[config.mk]
export PLATFORM = asap7
export DESIGN_NAME = mmio_io_responder
export DESIGN_NICKNAME = d
export VERILOG_FILES = /design/src/rtl/mmio_io_responder.sv
export SDC_FILE = /design/constraint.sdc
export NUM_CORES = 1
export LEC_CHECK = 0
export ABC_AREA = 1
export ABC_CLOCK_PERIOD_IN_PS = 250
export BUFFER_PORTS_ARGS = -buffer_cell BUFx4_ASAP7_75t_R
export CORE_MARGIN = 2
export CORE_UTILIZATION = 50
export CORNER = BC
export CTS_CLUSTER_DIAMETER = 40
export DETAILED_ROUTE_END_ITERATION = 12
export GPL_TIMING_DRIVEN = 0
export HOLD_SLACK_MARGIN = 15.0
export PLACE_DENSITY = 0.85
export SYNTH_ARGS = -nofsm -noshare
export SYNTH_HDL_FRONTEND = slang
export SYNTH_SLANG_ARGS = --single-unit
export TNS_END_PERCENT = 50
[constraint.sdc]
# times in ps, capacitances in fF
create_clock -name clk -period 250 [get_ports clk]
set_input_delay 12.5 -clock clk [delete_from_list [all_inputs] [get_ports clk]]
set_output_delay 12.5 -clock clk [all_outputs]
set_load 0.5 [all_outputs]
[src/rtl/mmio_io_responder.sv]
`default_nettype none
// =============================================================================
// mmio_io_responder : CPU data-port I/O responder (UART holding regs, counters)
// Revision 1.0
// =============================================================================
module mmio_io_responder #(
   parameter logic [3:0] IO_REGION = 4'h8,
   parameter int          CNT_WIDTH = 32
) (
   input  logic        clk,
   input  logic        rst,
   input  logic [31:0] mem_addr,
   input  logic [31:0] mem_wdata,
   input  logic        mem_we,
   input  logic        mem_re,
   input  logic        instr_retire,
   output logic [31:0] io_rdata,
   output logic [7:0]  uart_tx_data,
   output logic        uart_tx_valid,
   input  logic        uart_tx_ready,
   input  logic [7:0]  uart_rx_data,
   input  logic        uart_rx_valid,
   output logic        uart_rx_ready
);

   localparam logic [7:0] OFF_STATUS = 8'h00;
   localparam logic [7:0] OFF_RX     = 8'h04;
   localparam logic [7:0] OFF_TX     = 8'h08;
   localparam logic [7:0] OFF_CYCLE  = 8'h10;
   localparam logic [7:0] OFF_INSTR  = 8'h14;
   localparam logic [7:0] OFF_CLR    = 8'h18;

   logic                 sel;
   logic [7:0]           offset;
   logic                 rx_full, rx_full_next, rx_push, rx_pop;
   logic                 tx_full, tx_accept, tx_done;
   logic                 cnt_clr;
   logic [7:0]           rx_byte, tx_byte;
   logic [CNT_WIDTH-1:0] cycle_cnt, instr_cnt;
   logic [31:0]          rd_mux;
   logic                 unused_bits;

   assign sel    = (mem_addr[31:28] == IO_REGION);
   assign offset = mem_addr[7:0];
   assign unused_bits = ^{mem_addr[27:8], mem_wdata[31:8]};

   // Ready is low while full, so a push and a pop never land on the same edge.
   assign rx_push      = uart_rx_valid && uart_rx_ready;
   assign rx_pop       = mem_re && sel && (offset == OFF_RX);
   assign rx_full_next = rx_push ? 1'b1 : (rx_pop ? 1'b0 : rx_full);

   // Accept only into an empty holder; a same-cycle handshake does not free it in time.
   assign tx_accept = mem_we && sel && (offset == OFF_TX) && !tx_full;
   assign tx_done   = tx_full && uart_tx_ready;
   assign cnt_clr   = mem_we && sel && (offset == OFF_CLR);

   assign uart_tx_valid = tx_full;
   assign uart_tx_data  = tx_byte;

   always_comb begin
      rd_mux = '0;
      case (offset)
         OFF_STATUS: rd_mux = {30'b0, rx_full, ~tx_full};
         OFF_RX:     rd_mux = {24'b0, rx_byte};
         OFF_CYCLE:  rd_mux = 32'(cycle_cnt);
         OFF_INSTR:  rd_mux = 32'(instr_cnt);
         default:    rd_mux = '0;
      endcase
   end

   always_ff @(posedge clk) begin
      if (rst) begin
         io_rdata      <= '0;
         rx_full       <= 1'b0;
         rx_byte       <= '0;
         uart_rx_ready <= 1'b0;
         tx_full       <= 1'b0;
         tx_byte       <= '0;
      end else begin
         io_rdata      <= (mem_re && sel) ? rd_mux : '0;
         rx_full       <= rx_full_next;
         uart_rx_ready <= ~rx_full_next;
         if (rx_push)
            rx_byte <= uart_rx_data;
         if (tx_accept) begin
            tx_full <= 1'b1;
            tx_byte <= mem_wdata[7:0];
         end else if (tx_done) begin
            tx_full <= 1'b0;
         end
      end
   end

   always_ff @(posedge clk) begin
      if (rst || cnt_clr) begin
         cycle_cnt <= '0;
         instr_cnt <= '0;
      end else begin
         cycle_cnt <= cycle_cnt + CNT_WIDTH'(1);
         instr_cnt <= instr_cnt + CNT_WIDTH'(instr_retire);
      end
   end

endmodule
`default_nettype wire

[asap7_excerpts/config.mk]
# From asap7/config.mk (excerpt)
# The design's config.mk overrides what is set with ?=.
export DONT_USE_CELLS          = *x1p*_ASAP7* *xp*_ASAP7*
export DONT_USE_CELLS          += SDF* ICG*
export MIN_ROUTING_LAYER       ?= M2
export MIN_CLK_ROUTING_LAYER   ?= M4
export MAX_ROUTING_LAYER       ?= M7
[asap7_excerpts/tech.lef]
# From asap7/lef/asap7_tech_1x_201209.lef (excerpt)
LAYER M2
  TYPE ROUTING ;
  DIRECTION HORIZONTAL ;
  WIDTH 0.018 ;
  PITCH 0.045 0.036 ;
END M2
LAYER M3
  TYPE ROUTING ;
  DIRECTION VERTICAL ;
  PITCH 0.036 ;
  WIDTH 0.018 ;
END M3
LAYER M4
  TYPE ROUTING ;
  DIRECTION HORIZONTAL ;
  PITCH 0.048 ;
  WIDTH 0.024 ;
END M4
LAYER M5
  TYPE ROUTING ;
  DIRECTION VERTICAL ;
  PITCH 0.048 ;
  WIDTH 0.024 ;
END M5
LAYER M6
  TYPE ROUTING ;
  DIRECTION HORIZONTAL ;
  PITCH 0.064 ;
  WIDTH 0.032 ;
END M6
LAYER M7
  TYPE ROUTING ;
  DIRECTION VERTICAL ;
  PITCH 0.064 ;
  WIDTH 0.032 ;
  TYPE ROUTING ;
  DIRECTION VERTICAL ;
END M7
# From asap7/lef/asap7sc7p5t_28_R_1x_220121a.lef (excerpt)
SITE asap7sc7p5t
  CLASS CORE ;
  SIZE 0.054 BY 0.270 ;
END asap7sc7p5t
[asap7_excerpts/setRC.tcl]
# From asap7/setRC.tcl (excerpt)
# kohm/um and fF/um, for estimates until the routed wires are extracted.
set_layer_rc -layer M2 -resistance 4.62311E-02 -capacitance 1.84542E-01
set_layer_rc -layer M3 -resistance 3.63251E-02 -capacitance 1.53955E-01
set_layer_rc -layer M4 -resistance 2.03083E-02 -capacitance 1.89434E-01
set_layer_rc -layer M5 -resistance 1.93005E-02 -capacitance 1.71593E-01
set_layer_rc -layer M6 -resistance 1.18619E-02 -capacitance 1.76146E-01
set_layer_rc -layer M7 -resistance 1.25311E-02 -capacitance 1.47030E-01
set_wire_rc -signal -resistance 3.23151E-02 -capacitance 1.73323E-01
set_wire_rc -clock -resistance 5.13971E-02 -capacitance 1.44549E-01
[asap7_excerpts/cells.lib]
/* An excerpt, not the whole library; the values are those that the flow read. It holds, for a
   selection of cell families, the type with the most instances after synthesis (run 1). Some cells
   of the worst setup path after layout (run 1) are included. Some of that path's arcs have their
   delay table, in full. All files have the units and conditions of the first. Everything else is
   left out. */
/* asap7/lib/NLDM/asap7sc7p5t_INVBUF_RVT_FF_nldm_220122.lib.gz */
library (asap7sc7p5t_INVBUF_RVT_FF_nldm_211120) {
  delay_model : table_lookup;
  capacitive_load_unit (1,ff);
  leakage_power_unit : "1pW";
  time_unit : "1ps";
  voltage_unit : "1V";
  nom_temperature : 0;
  nom_voltage : 0.77;
  operating_conditions (PVT_0P77V_0C) {
    process : 1;
    temperature : 0;
    voltage : 0.77;
  }
  cell (INVx1_ASAP7_75t_R) {
    area : 0.04374;
    leakage_power () {
      value : 32.6162;
    }
    pin (Y) {
      direction : output;
      function : "!A";
      max_capacitance : 46.08;
    }
    pin (A) {
      direction : input;
      capacitance : 0.683716;
    }
  }
}
/* asap7/lib/NLDM/asap7sc7p5t_SIMPLE_RVT_FF_nldm_211120.lib.gz */
library (asap7sc7p5t_SIMPLE_RVT_FF_nldm_250407) {
  lu_table_template (delay_template_7x7) {
    variable_1 : input_net_transition;
    variable_2 : total_output_net_capacitance;
  }
  cell (NAND2x1_ASAP7_75t_R) {
    area : 0.08748;
    cell_leakage_power : 73.0228;
    leakage_power () {
      value : 73.0228;
    }
    pin (Y) {
      direction : output;
      function : "(!A) + (!B)";
      max_capacitance : 46.08;
      timing () {
        related_pin : "A";
        timing_sense : negative_unate;
        timing_type : combinational;
        cell_fall (delay_template_7x7) {
          index_1 ("5, 10, 20, 40, 80, 160, 320");
          index_2 ("0.72, 1.44, 2.88, 5.76, 11.52, 23.04, 46.08");
          values ( \
            "5.66927, 7.16922, 10.1039, 15.9125, 27.5107, 50.6501, 96.9405", \
            "6.52672, 8.19198, 11.166, 17.006, 28.6087, 51.7564, 98.1068", \
            "7.63134, 9.55224, 12.9468, 19.0134, 30.6546, 53.8143, 100.117", \
            "8.94421, 11.3913, 15.4823, 22.4075, 34.6387, 57.8623, 104.193", \
            "9.953, 13.2663, 18.6856, 27.2252, 41.2865, 65.868, 112.31", \
            "9.6086, 14.2916, 21.6946, 33.1222, 50.7565, 79.1378, 128.274", \
            "6.20106, 12.6839, 22.9249, 38.5928, 61.92, 97.5273, 154.559" \
          );
        }
      }
    }
    pin (A) {
      direction : input;
      capacitance : 1.07898;
    }
    pin (B) {
      direction : input;
      capacitance : 1.08055;
    }
  }
  cell (NOR2x1_ASAP7_75t_R) {
    area : 0.08748;
    cell_leakage_power : 45.8729;
    leakage_power () {
      value : 45.8729;
    }
    pin (Y) {
      direction : output;
      function : "(!A * !B)";
      max_capacitance : 46.08;
      timing () {
        related_pin : "B";
        timing_sense : negative_unate;
        timing_type : combinational;
        cell_fall (delay_template_7x7) {
          index_1 ("5, 10, 20, 40, 80, 160, 320");
          index_2 ("0.72, 1.44, 2.88, 5.76, 11.52, 23.04, 46.08");
          values ( \
            "5.76459, 7.58798, 11.061, 17.8188, 31.1867, 57.8425, 111.108", \
            "7.09374, 9.07232, 12.5792, 19.3799, 32.7821, 59.4597, 112.744", \
            "8.81029, 11.4265, 15.6103, 22.5113, 35.9617, 62.696, 115.993", \
            "11.1162, 14.5169, 20.0074, 28.5541, 42.3803, 69.1332, 122.453", \
            "14.1667, 18.6409, 25.8586, 37.1815, 54.4579, 82.1005, 135.469", \
            "18.2503, 24.149, 33.5791, 48.4299, 71.3225, 106.142, 161.47", \
            "23.5388, 31.4111, 43.8414, 63.4648, 93.5587, 139.744, 209.659" \
          );
        }
      }
    }
    pin (A) {
      direction : input;
      capacitance : 1.08944;
    }
    pin (B) {
      direction : input;
      capacitance : 1.10419;
    }
  }
}
* Word level (Yosys, flattened, before mapping) *
Index checks and enable logic that the tools add are counted.

word-level totals
  bits in registers = 115
  input bits = 79
  output and inout bits = 42
  logic and storage cells = 37

cells by class
  add/subtract/negate cells = 2
  eq/ne operators = 6
  multiplexer cells = 5
  bitwise operators = 3
  reductions and logical operators = 13

operator list
  cell                                                 count
  one-hot mux 32 bit (4 select lines)                  1
  adder 32 x 1 -> 32 bit                               1
  adder 32 x 1 -> 32 bit, second input constant        1
  equality test 8 x 5 -> 1 bit, second input constant  3
  equality test 8 x 3 -> 1 bit, second input constant  1
  equality test 8 x 4 -> 1 bit, second input constant  1
  logical AND 1 bit                                    8
  zero test 8 bit                                      1
  equality test 4 bit, second input constant           1
  two-way mux 1 bit                                    4
  NOT 1 bit                                            3
  nonzero test 2 bit                                   1
  OR reduction 2 bit                                   1
  zero test 1 bit                                      1
  logical OR 1 bit                                     1

* Logic depth before layout (Yosys ltp) *
Gate-level depths: netlist (run 1).

  depth after elaboration = 6
  depth in mapped cells = 9
  gate-level depth less buffers = 8

* Least setup slack after synthesis (run 1) *
No wires, ideal clock.

  kind = register -> register
  start = register cycle_cnt[0]
  end = register cycle_cnt[10]
  library setup time = 15.2 ps
  arrival time = 179.5 ps
  data required time = 234.8 ps
  path slack = 55.3 ps
  stages on the path, launching flop included = 8
  path buffers = 0
  period minus slack after synthesis = 194.7 ps
  cells stage by stage = DFFHQNx1 NOR2x1 NAND2x1 NOR2x1 INVx1 NOR2x1 XOR2x2 NOR2x1

on the way
  word-level cells in the longest chain between the ends = 1

RTL lines
  item                    RTL line  text
  from (decl)             39        logic [CNT_WIDTH-1:0] cycle_cnt, instr_cnt;
  from (signal assigned)  99        cycle_cnt <= cycle_cnt + CNT_WIDTH'(1);
  adder 32 x 1 -> 32 bit  99

Every way passes these cells.
A chain may end at the register's enable or synchronous reset.

* Final worst setup path (run 1) *
  start = register cycle_cnt[0]
  end = register cycle_cnt[25]

Same word-level chain as after synthesis.

* The excerpt's cells in the synthesized netlist (run 1) *
cells by type
  cell type         count  area (um^2)
  NAND2x1           187    16.359
  NOR2x1            169    14.784
  INVx1             130    5.686
  other types (23)  342    59.136
  all cells         828    95.966

* Cell delays on the worst setup path of the routed design (run 1) *
Extracted parasitics: loads include the wires, and delays are computed at the effective capacitance, not at the whole load.

start of the path
  kind = register -> register
  launch clock arrival = 61.7 ps

arcs
  cell type  arc        edge in and out  input wire delay (ps)  input transition (ps)  fanout  output load (fF)  cell delay (ps)
  DFFHQNx1   CLK -> QN  rise -> rise     0.0                    10.7                   4       4.30              48.6
  NOR2x1     A -> Y     rise -> fall     0.3                    35.1                   3       3.12              21.2
  NAND2x1    A -> Y     fall -> rise     0.2                    25.3                   7       8.67              35.1
  NOR2x1     B -> Y     rise -> fall     2.1                    60.9                   3       2.10              19.5
  INVx1      A -> Y     fall -> rise     0.1                    23.8                   3       3.21              17.9
  NOR2x1     B -> Y     rise -> fall     0.1                    24.4                   4       6.37              24.8
  NAND2x1    A -> Y     fall -> rise     0.9                    38.3                   1       1.15              17.9
  NAND2x1    A -> Y     rise -> fall     0.1                    18.9                   1       1.15              8.6
  NOR2x1     B -> Y     fall -> rise     0.1                    13.9                   1       0.71              8.0

end of the path
  arrival time = 267.3 ps
  data required time = 303.2 ps
  path slack = 35.9 ps

==> out/summary.json, run 1 <==
{
  "share_comb_of_total_power_pct": 5.6,
  "gpl.final_weighted_congestion": 0.577,
  "worst_path_max_delay_cell": "DFFHQNx1",
  "synth_compound_area_share_pct": 14.9,
  "path_buf_inv": 1,
  "p_sw_share_pct": 20.2,
  "period_share_pct": 85.6,
  "cts_setup_buffers": 0,
  "critical_path.reg2reg.startpoint": "cycle_cnt[0]",
  "wirelength_um": 2000,
  "num_vias": 6952,
  "worstPathRequired_ps": 303,
  "worst_path_most_repeated_cell": "NOR2x1",
  "hold_path.startpoint": "mem_addr[2]",
  "hold_path_class": "input pin to register",
  "wl_m3_um": 1020,
  "synthDominantAreaCellType": "DFFHQNx1",
  "final_hold_violations": 0,
  "yosys-top-cells-area": "DFFHQNx1 35%, NAND2x1 17%, NOR2x1 15%",
  "synth_seq_cells": 115,
  "die_w_um": 17.9,
  "report.final.slew_viol_count": 0,
  "setup-tns-final_ps": 0,
  "max_slew_margin_pct": 77.1,
  "clock-sinks": 115,
  "1st_pass_router_iterations": 3,
  "grtUsageTotal_pct": 7.76,
  "die-height_um": 17.9,
  "route.m4.wl_um": 188,
  "first_global_vias": 6803,
  "power-per-cell-area_nw_per_um2": 15600,
  "synth_cells": 828,
  "yosysWarnings": 1,
  "worst-endpoint-arrival_ps": 267,
  "post_syn_nets": 907,
  "synth_simple_gate_area_share_pct": 40.7,
  "max_stage_delay_ps": 49,
  "r2r_slack_ps": 36,
  "dpl_cell_area_um2": 107,
  "path_class": "register to register",
  "yosysMostFrequentCell": "NAND2x1",
  "grt_residual_overflow": 0,
  "p_switching_uw": 380,
  "syn-cell-area_um2": 96.0,
  "routedLengthm2_um": 732,
  "timing.critical_path.from": "cycle_cnt[0]",
  "synth_comb_area_leader": "simple AND/OR/NAND/NOR gates",
  "rsz_0062_raised_after_global_routing": "false",
  "total_leakage_power_uw": 0.0746,
  "asyncSetResetFlopFracSynth_pct": 0,
  "ys.flop_type": "DFFHQNx1",
  "avgViaCountPerCell": 6.15,
  "status": "completed",
  "cts_resized": 0,
  "netlist.area_leader.share_pct": 34.9,
  "ys_top_cells_by_count": "187 x NAND2x1, 169 x NOR2x1, 130 x INVx1",
  "critPathTopFamily": "simple AND/OR/NAND/NOR gates",
  "max_clock_freq_mhz": 4670,
  "drive_gt1_share_pct": 28.1,
  "cts_root_buf": "BUFx4",
  "intPower_uw": 1500,
  "grt_max_degree": 17,
  "place.detailed.hpwl_um": 1500,
  "rows": 50,
  "antennaDiodeCount": 0,
  "layout-area-overhead-vs-synth_pct": 25.4,
  "routed_wirelength_normalized_by_instance_count_um": 1.76,
  "cts-buffers-inserted": 17,
  "seq_area_frac_synth_pct": 34.9,
  "die-area_um2": 319,
  "finalWorstPathRequiredPeriod_ps": 214,
  "floorplan.io_pins": 121,
  "grt_first_pass_wirelength_um": 3220,
  "worst_setup_hold_path_clk_slew_ps": 11,
  "post_synth_num_cell_types": 26,
  "yosys.area_share.xor_xnor_pct": 1.84,
  "stdcell_area_um2": 120,
  "crit_path_max_fanout": 7,
  "num-nets-final": 1097,
  "max_cap_violations": 0,
  "start_util_pct": 51.6,
  "worst_margin_slew_ps": 73.3,
  "p_seq_share_pct": 37.8,
  "skew_ps": 3.98,
  "setup_viol": 0,
  "crit_path_start_kind": "register",
  "clock_tree_from_tritoncts": "done",
  "nFillCells": 882,
  "detail_route_antenna_nets": 0,
  "clock_power_share_pct": 56.6,
  "design.core.area_um2": 186,
  "setup.worst_path.end_class": "register",
  "drcViolationCount": 0,
  "first_iter_violations": 107,
  "clk_path_buf_depth": 2,
  "path_cells": "NOR2x1 > NAND2x1 > NOR2x1 > INVx1 > NOR2x1 > NAND2x1 > NAND2x1 > NOR2x1",
  "cts_max_level": 4,
  "area_share_of_fa_ha_maj_cells_after_synthesis_pct": 0,
  "numPortBuffers": 76,
  "worst_skew_late_latency_ps": 62,
  "avgSynthCellArea_um2": 0.116,
  "vdd.ir_drop.worst_mv": 8.09
}
==> path summary, 6_finish.rpt <==
path | end | depth (start not counted)
setup reg to reg | cycle_cnt[25] | 8
setup / recovery | cycle_cnt[25] | 8
hold reg to reg | cycle_cnt[31] | 2
hold / removal | io_rdata[5] | 5
==> worst register-to-register path, stage by stage, from the launching register on <==
cell and delay, ps:
DFFHQNx1 49, NOR2x1 21, NAND2x1 35, NOR2x1 22, INVx1 18, NOR2x1 25, NAND2x1 19, NAND2x1 9
NOR2x1 8
==> cell usage in the layout, fill, tap and decap left out, drive strengths merged <==
| cell type | synthesis | routed |
|---|---|---|
| OAI21 | 24 | 24 |
| OA21 | 21 | 21 |
| OR2 | 12 | 12 |
| AOI22 | 2 | 2 |
| AND2 | 17 | 17 |
| AO31 | 2 | 2 |
| AO21 | 4 | 4 |
| BUF | 15 | 213 |
| INV | 134 | 139 |
| AND3 | 23 | 23 |
| NOR3 | 7 | 7 |
| NOR2 | 171 | 171 |
| NAND3 | 9 | 9 |
| DFFHQN | 115 | 115 |
| XOR2 | 11 | 11 |
| AOI21 | 71 | 71 |
| NAND2 | 189 | 189 |
| AND4 | 1 | 1 |
==> logic make-up after synthesis <==
| group | after synthesis |
|---|---|
| AND/OR/NAND/NOR | 429 |
| buffers and inverters | 149 |
| AO/OA/AOI/OAI | 124 |
| flip-flops | 115 |
| XOR/XNOR | 11 |
==> per-layer routing <==
| metal | vias to the layer above | part of all wire (%) | global-route usage, % |
|---|---|---|---|
| M1 | 2894 | - | - |
| M2 | 3690 | 37 | 15.7 |
| M3 | 301 | 51 | 16.5 |
| M4 | 67 | 9.4 | 3.34 |
| M5 | 0 | 2.7 | 2.09 |
| M6 | 0 | 0 | 0 |
| M7 | - | 0 | 0 |
==> power groups by stage <==
stage | registers (uW) | logic [uW] | clock network, uW
6_report | 710 | 106 | 1060
5_1_grt | 709 | 110 | 1090
4_1_cts | 710 | 104 | 1060
3_5_place_dp | 730 | 77.6 | 0
3_3_place_gp | 730 | 76.8 | 0
2_1_floorplan | 730 | 49.5 | 0
==> flip-flops by register name, indices dropped and copies added, names as in the netlist <==
name / flops
rx_full: 1
cycle_cnt: 32
uart_rx_ready: 1
uart_tx_data: 8
io_rdata: 32
instr_cnt: 32
rx_byte: 8
uart_tx_valid: 1
==> area by class of cell <==
| type | instances | area (um2) | share of cell area [%] |
|---|---|---|---|
| multi-input cells | 564 | 55.2 | 45.8 |
| flip-flops and latches | 115 | 33.5 | 27.9 |
| repair buffers | 171 | 14.7 | 12.2 |
| clock buffers | 27 | 6.37 | 5.29 |
| inverters | 134 | 5.95 | 4.94 |
| well taps | 100 | 2.92 | 2.42 |
| plain buffers | 15 | 1.31 | 1.09 |
| clock inverters | 5 | 0.423 | 0.351 |
==> repair_timing <==
item | 4_1_cts | 5_1_grt
hold endpoints to repair | 46 | 1
endpoints found under the setup margin | 0 | 0
hold buffers | 94 | 1
==> through the flow <==
step | power, uW | setup WS, ps | cells | hold WS (ps) | utilization, %
after floorplan | 779 | 55.3 | 828 | 17.3 | -
after global placement | 807 | 34.2 | 1004 | 35.0 | 57.4
after detailed placement | 808 | 33.8 | 1004 | 35.2 | 57.4
after CTS | 1880 | 37.1 | 1130 | 15.0 | 64.7
after global routing | 1910 | 28.4 | 1131 | 15.7 | 64.7
final | 1880 | 35.9 | 1131 | 17.8 | 64.7
Power figures use the tool's default switching activity.
==> run 2, diff against run 1 <==
--- a/config.mk
+++ b/config.mk
@@ -16,6 +16,7 @@
 export GPL_TIMING_DRIVEN = 0
 export HOLD_SLACK_MARGIN = 15.0
 export PLACE_DENSITY = 0.85
+export RECOVER_POWER = 50
 export SYNTH_ARGS = -nofsm -noshare
 export SYNTH_HDL_FRONTEND = slang
 export SYNTH_SLANG_ARGS = --single-unit
==> out/summary.json, run 2 (synthesis results as in run 1) <==
{
  "wirelength": {"value": 2000, "unit": "um", "change": "about the same"},
  "die-height": {"value": 17.9, "unit": "um", "change": "unchanged"},
  "reg.largest.list": {"value": "cycle_cnt (32), instr_cnt (32), io_rdata (32)", "change": "unchanged"},
  "grt_residual_overflow": {"value": 0, "change": "unchanged"},
  "cp.depth": {"value": 8, "change": "unchanged"},
  "first_iter_violations": {"value": 102, "change": "was 107"},
  "rows": {"value": 50, "change": "unchanged"},
  "skew": {"value": 3.70, "unit": "ps", "change": "was 3.98 ps"},
  "hold_path_class": {"value": "input pin to register", "change": "unchanged"},
  "cts_root_buf": {"value": "BUFx4", "change": "unchanged"},
  "dpl_cell_area": {"value": 107, "unit": "um2", "change": "unchanged"},
  "die-area": {"value": 319, "unit": "um2", "change": "unchanged"},
  "first_global_vias": {"value": 6803, "change": "unchanged"},
  "grt_first_pass_wirelength": {"value": 3220, "unit": "um", "change": "unchanged"},
  "fin_hold_ws": {"value": 17.7, "unit": "ps", "change": "was 17.8 ps"},
  "cts_setup_buffers": {"value": 0, "change": "unchanged"},
  "antennaDiodeCount": {"value": 0, "change": "unchanged"},
  "share_comb_of_total_power": {"value": 5.6, "unit": "%", "change": "about the same"},
  "routed_wirelength_normalized_by_instance_count": {"value": 1.77, "unit": "um", "change": "was 1.76 um"},
  "drcViolationCount": {"value": 0, "change": "unchanged"},
  "report.final.slew_viol_count": {"value": 0, "change": "unchanged"},
  "floorplan.io_pins": {"value": 121, "change": "unchanged"},
  "max_stage_delay": {"value": 49, "unit": "ps", "change": "about the same"},
  "final_hold_violations": {"value": 0, "change": "unchanged"},
  "path_class": {"value": "register to register", "change": "unchanged"},
  "1st_pass_router_iterations": {"value": 3, "change": "unchanged"},
  "worst_hold_path.num_cells": {"value": 5, "change": "unchanged"},
  "worst_skew_late_latency": {"value": 62, "unit": "ps", "change": "about the same"},
  "grtUsageTotal": {"value": 7.76, "unit": "%", "change": "unchanged"},
  "worst_setup_hold_path_clk_slew": {"value": 11, "unit": "ps", "change": "about the same"},
  "setup_viol": {"value": 0, "change": "unchanged"},
  "critical_path.reg2reg.startpoint": {"value": "cycle_cnt[0]", "change": "unchanged"},
  "path_cells": {"value": "NOR2x1 > NAND2x1 > NOR2x1 > INVx1 > NOR2x1 > NAND2x1 > NAND2x1 > NOR2x1", "change": "unchanged"},
  "cts_resized": {"value": 0, "change": "unchanged"},
  "intPower": {"value": 1500, "unit": "uW", "change": "about the same"},
  "post_cts_hold_buffer_count": {"value": 94, "change": "unchanged"},
  "timing.critical_path.to": {"value": "cycle_cnt[25]", "change": "unchanged"},
  "nFillCells": {"value": 890, "change": "was 882"},
  "power-per-cell-area": {"value": 15600, "unit": "nW/um2", "change": "about the same"},
  "count_of_placed_standard_cells_in_the_final_layout_fillers_left_out": {"value": 1131, "change": "unchanged"},
  "cts-buffers-inserted": {"value": 17, "change": "unchanged"},
  "vdd.ir_drop.worst": {"value": 8.06, "unit": "mV", "change": "was 8.09 mV"},
  "status": {"value": "completed", "change": "unchanged"},
  "top_library_cells_by_usage_in_the_layout_fill_and_taps_aside": {"value": "188 x NAND2x1, 169 x NOR2x1, 132 x INVx1, 115 x DFFHQNx1, 107 x BUFx2", "change": "was 187 x NAND2x1, 169 x NOR2x1, 130 x INVx1, 115 x DFFHQNx1, 105 x BUFx2"},
  "design.core.area": {"value": 186, "unit": "um2", "change": "unchanged"},
  "worstPathRequired": {"value": 303, "unit": "ps", "change": "about the same"},
  "p_seq_share": {"value": 37.8, "unit": "%", "change": "about the same"},
  "place_inst": {"value": 1004, "change": "unchanged"},
  "clk_path_buf_depth": {"value": 2, "change": "unchanged"},
  "max_clock_freq": {"value": 4670, "unit": "MHz", "change": "about the same"},
  "max_cap_violations": {"value": 0, "change": "unchanged"},
  "critPathTopFamily": {"value": "simple AND/OR/NAND/NOR gates", "change": "unchanged"},
  "numPortBuffers": {"value": 76, "change": "unchanged"},
  "layout-area-overhead-vs-synth": {"value": 25.1, "unit": "%", "change": "was 25.4%"},
  "worst_path_most_repeated_cell": {"value": "NOR2x1", "change": "unchanged"},
  "num-nets-final": {"value": 1097, "change": "unchanged"},
  "gpl.final_weighted_congestion": {"value": 0.577, "change": "unchanged"},
  "setup-tns-final": {"value": 0, "unit": "ps", "change": "unchanged"},
  "rsz_0062_raised_after_global_routing": {"value": "false", "change": "unchanged"},
  "worst_margin_slew": {"value": 75.5, "unit": "ps", "change": "was 73.3 ps"},
  "finalWorstPathRequiredPeriod": {"value": 214, "unit": "ps", "change": "about the same"},
  "clock_power_share": {"value": 56.6, "unit": "%", "change": "about the same"},
  "die_w": {"value": 17.9, "unit": "um", "change": "unchanged"},
  "setup.worst_path.end_class": {"value": "register", "change": "unchanged"},
  "crit_path_start_kind": {"value": "register", "change": "unchanged"},
  "total_leakage_power": {"value": 0.0742, "unit": "uW", "change": "was 0.0746 uW"},
  "max_slew_margin": {"value": 76.4, "unit": "%", "change": "was 77.1%"},
  "worst_path_max_delay_cell": {"value": "DFFHQNx1", "change": "unchanged"},
  "num_vias": {"value": 7026, "change": "was 6952"},
  "stdcell_area": {"value": 120, "unit": "um2", "change": "about the same"},
  "drive_gt1_share": {"value": 27.7, "unit": "%", "change": "was 28.1%"},
  "layout.cells.most_common": {"value": "NAND2x1", "change": "unchanged"},
  "p_sw_share": {"value": 20.2, "unit": "%", "change": "about the same"},
  "r2r_slack": {"value": 36, "unit": "ps", "change": "about the same"},
  "timing.critical_path.from": {"value": "cycle_cnt[0]", "change": "unchanged"},
  "clock_tree_from_tritoncts": {"value": "done", "change": "unchanged"},
  "grt_max_degree": {"value": 17, "change": "unchanged"},
  "crit-reg2reg-capture": {"value": "cycle_cnt[25]", "change": "unchanged"},
  "path_buf_inv": {"value": 1, "change": "unchanged"},
  "cts_max_level": {"value": 4, "change": "unchanged"},
  "place.detailed.hpwl": {"value": 1500, "unit": "um", "change": "unchanged"},
  "avgViaCountPerCell": {"value": 6.21, "change": "was 6.15"},
  "period_share": {"value": 85.7, "unit": "%", "change": "was 85.6%"},
  "p_switching": {"value": 378, "unit": "uW", "change": "was 380 uW"},
  "r2r_cells": {"value": 8, "change": "unchanged"},
  "worst-endpoint-arrival": {"value": 267, "unit": "ps", "change": "about the same"},
  "detail_route_antenna_nets": {"value": 0, "change": "unchanged"},
  "crit_path_max_fanout": {"value": 7, "change": "unchanged"},
  "clock-sinks": {"value": 115, "change": "unchanged"},
  "start_util": {"value": 51.6, "unit": "%", "change": "unchanged"}
}
run 2: tightest hold or removal path: stages:
cell and delay (ps):
BUFx4 18, NAND3x1 14, NOR2x1 22, NAND2x1 14
AOI21x1 8
run 2: how the worst min path moves through the flow:
| stage | startpoint | endpoint | slack [ps] |
|---|---|---|---|
| finish | mem_addr[2] | io_rdata[2] | 18 |
| global route | mem_wdata[4] | uart_tx_data[4] | 16 |
| CTS | uart_rx_valid | rx_byte[3] | 15 |
| detailed placement | uart_rx_data[7] | rx_byte[7] | 35 |
| global placement | uart_rx_data[0] | rx_byte[0] | 35 |
| floorplan | mem_wdata[0] | uart_tx_data[0] | 17 |
run 2: layer usage:
metal	vias to the layer above	routed length [um]	track usage (%)
M1	2895	-	-
M2	3759	726	15.7
M3	309	1030	16.5
M4	63	193	3.34
M5	0	53	2.09
M6	0	0	0
M7	-	0	0
run 2: stage by stage:
stage	power, uW	utilization (%)	setup slack [ps]
after floorplan	779	-	55.3
after detailed placement	808	57.4	33.8
final	1880	64.6	35.7
after CTS	1880	64.7	37.1
after global routing	1910	64.6	27.8
after global placement	807	57.4	34.2
run 2: cell type report:
cell class              instances  area, um2  area share (%)
multi-input cells             564       55.0            45.8
clock inverters                 5      0.423           0.352
well taps                     100       2.92            2.43
flip-flops and latches        115       33.5            27.9
inverters                     134       5.89            4.91
plain buffers                  15       1.25            1.04
repair buffers                171       14.7            12.2
clock buffers                  27       6.37            5.31
run 2: power by group through the flow:
stage	combinational, uW	clock, uW	sequential (uW)
floorplan	49.5	0	730
finish	105	1060	710
global route	109	1090	709
global placement	76.8	0	730
CTS	104	1060	710
detailed placement	77.6	0	730
==> run 3, diff against run 2 <==
--- a/config.mk
+++ b/config.mk
@@ -8,14 +8,16 @@
 export ABC_AREA = 1
 export ABC_CLOCK_PERIOD_IN_PS = 250
 export BUFFER_PORTS_ARGS = -buffer_cell BUFx4_ASAP7_75t_R
+export CELL_PAD_IN_SITES_DETAIL_PLACEMENT = 0
+export CELL_PAD_IN_SITES_GLOBAL_PLACEMENT = 1
 export CORE_MARGIN = 2
-export CORE_UTILIZATION = 50
+export CORE_UTILIZATION = 44
 export CORNER = BC
-export CTS_CLUSTER_DIAMETER = 40
+export CTS_CLUSTER_DIAMETER = 5
 export DETAILED_ROUTE_END_ITERATION = 12
 export GPL_TIMING_DRIVEN = 0
 export HOLD_SLACK_MARGIN = 15.0
-export PLACE_DENSITY = 0.85
+export PLACE_DENSITY = 0.92
 export RECOVER_POWER = 50
 export SYNTH_ARGS = -nofsm -noshare
 export SYNTH_HDL_FRONTEND = slang
==> out/summary.json, run 3 (synthesis results as in run 1) <==
{
  "hold_path.startpoint": {"value": "mem_we", "change": "was mem_addr[2]"},
  "setup.worst_path.end_class": {"value": "register", "change": "unchanged"},
  "power-per-cell-area": {"value": 14000, "unit": "nW/um2", "change": "was 15600 nW/um2"},
  "setup-tns-final": {"value": 0, "unit": "ps", "change": "unchanged"},
  "crit-reg2reg-capture": {"value": "cycle_cnt[25]", "change": "unchanged"},
  "timing.hold.worst_endpoint": {"value": "uart_tx_data[4]", "change": "was io_rdata[2]"},
  "num-nets-final": {"value": 1093, "change": "was 1097"},
  "floorplan.io_pins": {"value": 121, "change": "unchanged"},
  "worst_path_most_repeated_cell": {"value": "NOR2x1", "change": "unchanged"},
  "worst_setup_hold_path_clk_slew": {"value": 11, "unit": "ps", "change": "about the same"},
  "report.final.slew_viol_count": {"value": 0, "change": "unchanged"},
  "1st_pass_router_iterations": {"value": 4, "change": "was 3"},
  "clk_path_buf_depth": {"value": 2, "change": "unchanged"},
  "place.detailed.hpwl": {"value": 1490, "unit": "um", "change": "was 1500 um"},
  "path_buf_inv": {"value": 1, "change": "unchanged"},
  "cts_root_buf": {"value": "BUFx4", "change": "unchanged"},
  "start_util": {"value": 44.8, "unit": "%", "change": "was 51.6%"},
  "period_share": {"value": 86.4, "unit": "%", "change": "was 85.7%"},
  "first_iter_violations": {"value": 59, "change": "was 102"},
  "grtUsageTotal": {"value": 7.04, "unit": "%", "change": "was 7.76%"},
  "drcViolationCount": {"value": 0, "change": "unchanged"},
  "max_stage_delay": {"value": 49, "unit": "ps", "change": "about the same"},
  "path_cells": {"value": "NOR2x1 > NAND2x1 > NOR2x1 > INVx1 > NOR2x1 > NAND2x1 > NAND2x1 > NOR2x1", "change": "unchanged"},
  "total_leakage_power": {"value": 0.0724, "unit": "uW", "change": "was 0.0742 uW"},
  "first_global_vias": {"value": 6492, "change": "was 6803"},
  "numPortBuffers": {"value": 76, "change": "unchanged"},
  "setup_viol": {"value": 0, "change": "unchanged"},
  "worst_skew_late_latency": {"value": 61, "unit": "ps", "change": "was 62 ps"},
  "clock_tree_from_tritoncts": {"value": "done", "change": "unchanged"},
  "finalWorstPathRequiredPeriod": {"value": 216, "unit": "ps", "change": "was 214 ps"},
  "skew": {"value": 4.30, "unit": "ps", "change": "was 3.70 ps"},
  "gpl.final_weighted_congestion": {"value": 0.558, "change": "was 0.577"},
  "cts_max_level": {"value": 4, "change": "unchanged"},
  "design.core.area": {"value": 214, "unit": "um2", "change": "was 186 um2"},
  "top_library_cells_by_usage_in_the_layout_fill_and_taps_aside": {"value": "188 x NAND2x1, 169 x NOR2x1, 132 x INVx1, 115 x DFFHQNx1, 109 x BUFx2", "change": "was 188 x NAND2x1, 169 x NOR2x1, 132 x INVx1, 115 x DFFHQNx1, 107 x BUFx2"},
  "worstPathRequired": {"value": 302, "unit": "ps", "change": "was 303 ps"},
  "grt_max_degree": {"value": 17, "change": "unchanged"},
  "layout.cells.most_common": {"value": "NAND2x1", "change": "unchanged"},
  "layout-area-overhead-vs-synth": {"value": 23.5, "unit": "%", "change": "was 25.1%"},
  "rsz_0062_raised_after_global_routing": {"value": "false", "change": "unchanged"},
  "num_vias": {"value": 6686, "change": "was 7026"},
  "worst_hold_path.num_cells": {"value": 7, "change": "was 5"},
  "grt_util_m3": {"value": 14.3, "unit": "%", "change": "was 16.5%"},
  "drive_gt1_share": {"value": 27.4, "unit": "%", "change": "was 27.7%"},
  "die-height": {"value": 18.8, "unit": "um", "change": "was 17.9 um"},
  "status": {"value": "completed", "change": "unchanged"},
  "rows": {"value": 54, "change": "was 50"},
  "critical_path.reg2reg.startpoint": {"value": "cycle_cnt[0]", "change": "unchanged"},
  "vdd.ir_drop.worst": {"value": 4.97, "unit": "mV", "change": "was 8.06 mV"},
  "hold_path_class": {"value": "input pin to register", "change": "unchanged"},
  "die-area": {"value": 352, "unit": "um2", "change": "was 319 um2"},
  "nFillCells": {"value": 1102, "change": "was 890"},
  "grtUsagem2": {"value": 14.9, "unit": "%", "change": "was 15.7%"},
  "detail_route_antenna_nets": {"value": 0, "change": "unchanged"},
  "groute.layer.m4.usage": {"value": 3.53, "unit": "%", "change": "was 3.34%"},
  "grt_residual_overflow": {"value": 0, "change": "unchanged"},
  "crit_path_max_fanout": {"value": 7, "change": "unchanged"},
  "avgViaCountPerCell": {"value": 5.90, "change": "was 6.21"},
  "crit_path_start_kind": {"value": "register", "change": "unchanged"},
  "r2r_slack": {"value": 34, "unit": "ps", "change": "was 36 ps"},
  "wirelength": {"value": 1970, "unit": "um", "change": "was 2000 um"},
  "antennaDiodeCount": {"value": 0, "change": "unchanged"},
  "cts-buffers-inserted": {"value": 17, "change": "unchanged"},
  "layout.core_utilization": {"value": 55.3, "unit": "%", "change": "was 64.6%"},
  "max_cap_violations": {"value": 0, "change": "unchanged"},
  "final_hold_violations": {"value": 0, "change": "unchanged"},
  "critPathTopFamily": {"value": "simple AND/OR/NAND/NOR gates", "change": "unchanged"},
  "cts_resized": {"value": 0, "change": "unchanged"},
  "routed_wirelength_normalized_by_instance_count": {"value": 1.73, "unit": "um", "change": "was 1.77 um"},
  "max_slew_margin": {"value": 75.5, "unit": "%", "change": "was 76.4%"},
  "worst_margin_slew": {"value": 78.6, "unit": "ps", "change": "was 75.5 ps"},
  "clock-sinks": {"value": 115, "change": "unchanged"},
  "worst-endpoint-arrival": {"value": 268, "unit": "ps", "change": "was 267 ps"},
  "worst_path_max_delay_cell": {"value": "DFFHQNx1", "change": "unchanged"},
  "r2r_cells": {"value": 8, "change": "unchanged"},
  "grt_most_used_layer": {"value": "M2", "change": "was M3"},
  "path_class": {"value": "register to register", "change": "unchanged"},
  "die_w": {"value": 18.8, "unit": "um", "change": "was 17.9 um"},
  "grt_first_pass_wirelength": {"value": 3160, "unit": "um", "change": "was 3220 um"},
  "max_clock_freq": {"value": 4630, "unit": "MHz", "change": "was 4670 MHz"},
  "reg.largest.list": {"value": "cycle_cnt (32), instr_cnt (32), io_rdata (32)", "change": "unchanged"}
}
[run 3: cell count changes in the layout (fill, tap and decap cells not counted), sizes merged]
cell,previous run,this run
BUF,213,212
INV,139,135
[run 3: power by group]
part | switching (uW) | internal, uW | leakage (uW)
clock | 285 | 562 | 0.00483
combinational | 47.5 | 55.6 | 0.0486
sequential | 5.14 | 705 | 0.0189
total | 337 | 1320 | 0.0724
[run 3: area by class of cell]
type | count | area, um2 | share of cell area, %
sequential | 115 | 33.5 | 28.3
clock buffer | 30 | 5.21 | 4.39
tap | 108 | 3.15 | 2.66
multi-input combinational | 564 | 55.0 | 46.4
buffer | 15 | 1.25 | 1.06
timing repair buffer | 167 | 14.4 | 12.1
inverter | 134 | 5.89 | 4.97
clock inverter | 1 | 0.0729 | 0.0615
[run 3: timing repair]
item / 4_1_cts / 5_1_grt
hold buffers: 91 / 0
setup buffers: 0 / 0
hold endpoints to repair: 37 / 0
[run 3: how the worst max path moves through the flow]
| stage | to | cells after the start | from |
|---|---|---|---|
| after floorplan | cycle_cnt[10] | 7 | cycle_cnt[0] |
| after global placement | cycle_cnt[25] | 8 | cycle_cnt[0] |
| after detailed placement | cycle_cnt[25] | 8 | cycle_cnt[0] |
| after CTS | cycle_cnt[25] | 8 | cycle_cnt[0] |
| after global routing | cycle_cnt[25] | 8 | cycle_cnt[0] |
| final | cycle_cnt[25] | 8 | cycle_cnt[0] |
[run 3: per-layer routing]
| metal | part of all wire (%) | wire length (um) |
|---|---|---|
| M3 | 49 | 957 |
| M6 | 0 | 0 |
| M2 | 40 | 790 |
| M7 | 0 | 0 |
| M4 | 9.6 | 189 |
| M5 | 1.5 | 29 |
[run 3: through the flow]
step / instances / setup slack (ps) / hold slack, ps / cell area, um2 / power [uW]
floorplan: 828 / 55.3 / 17.3 / 96.0 / 779
CTS: 1134 / 36.4 / 15.0 / 119 / 1660
finish: 1134 / 34.1 / 17.4 / 118 / 1660
detailed placement: 1012 / 32.4 / 35.1 / 107 / 807
global route: 1134 / 23.9 / 15.9 / 118 / 1690
global placement: 1012 / 32.8 / 35.0 / 107 / 807
[run 3: tightest hold or removal path: cells and delay by family]
kind | cells | cell delay, ps
buffers and inverters | 3 | 34
and+or+nand+nor | 2 | 24
AOI/OAI and AO/OA | 2 | 18
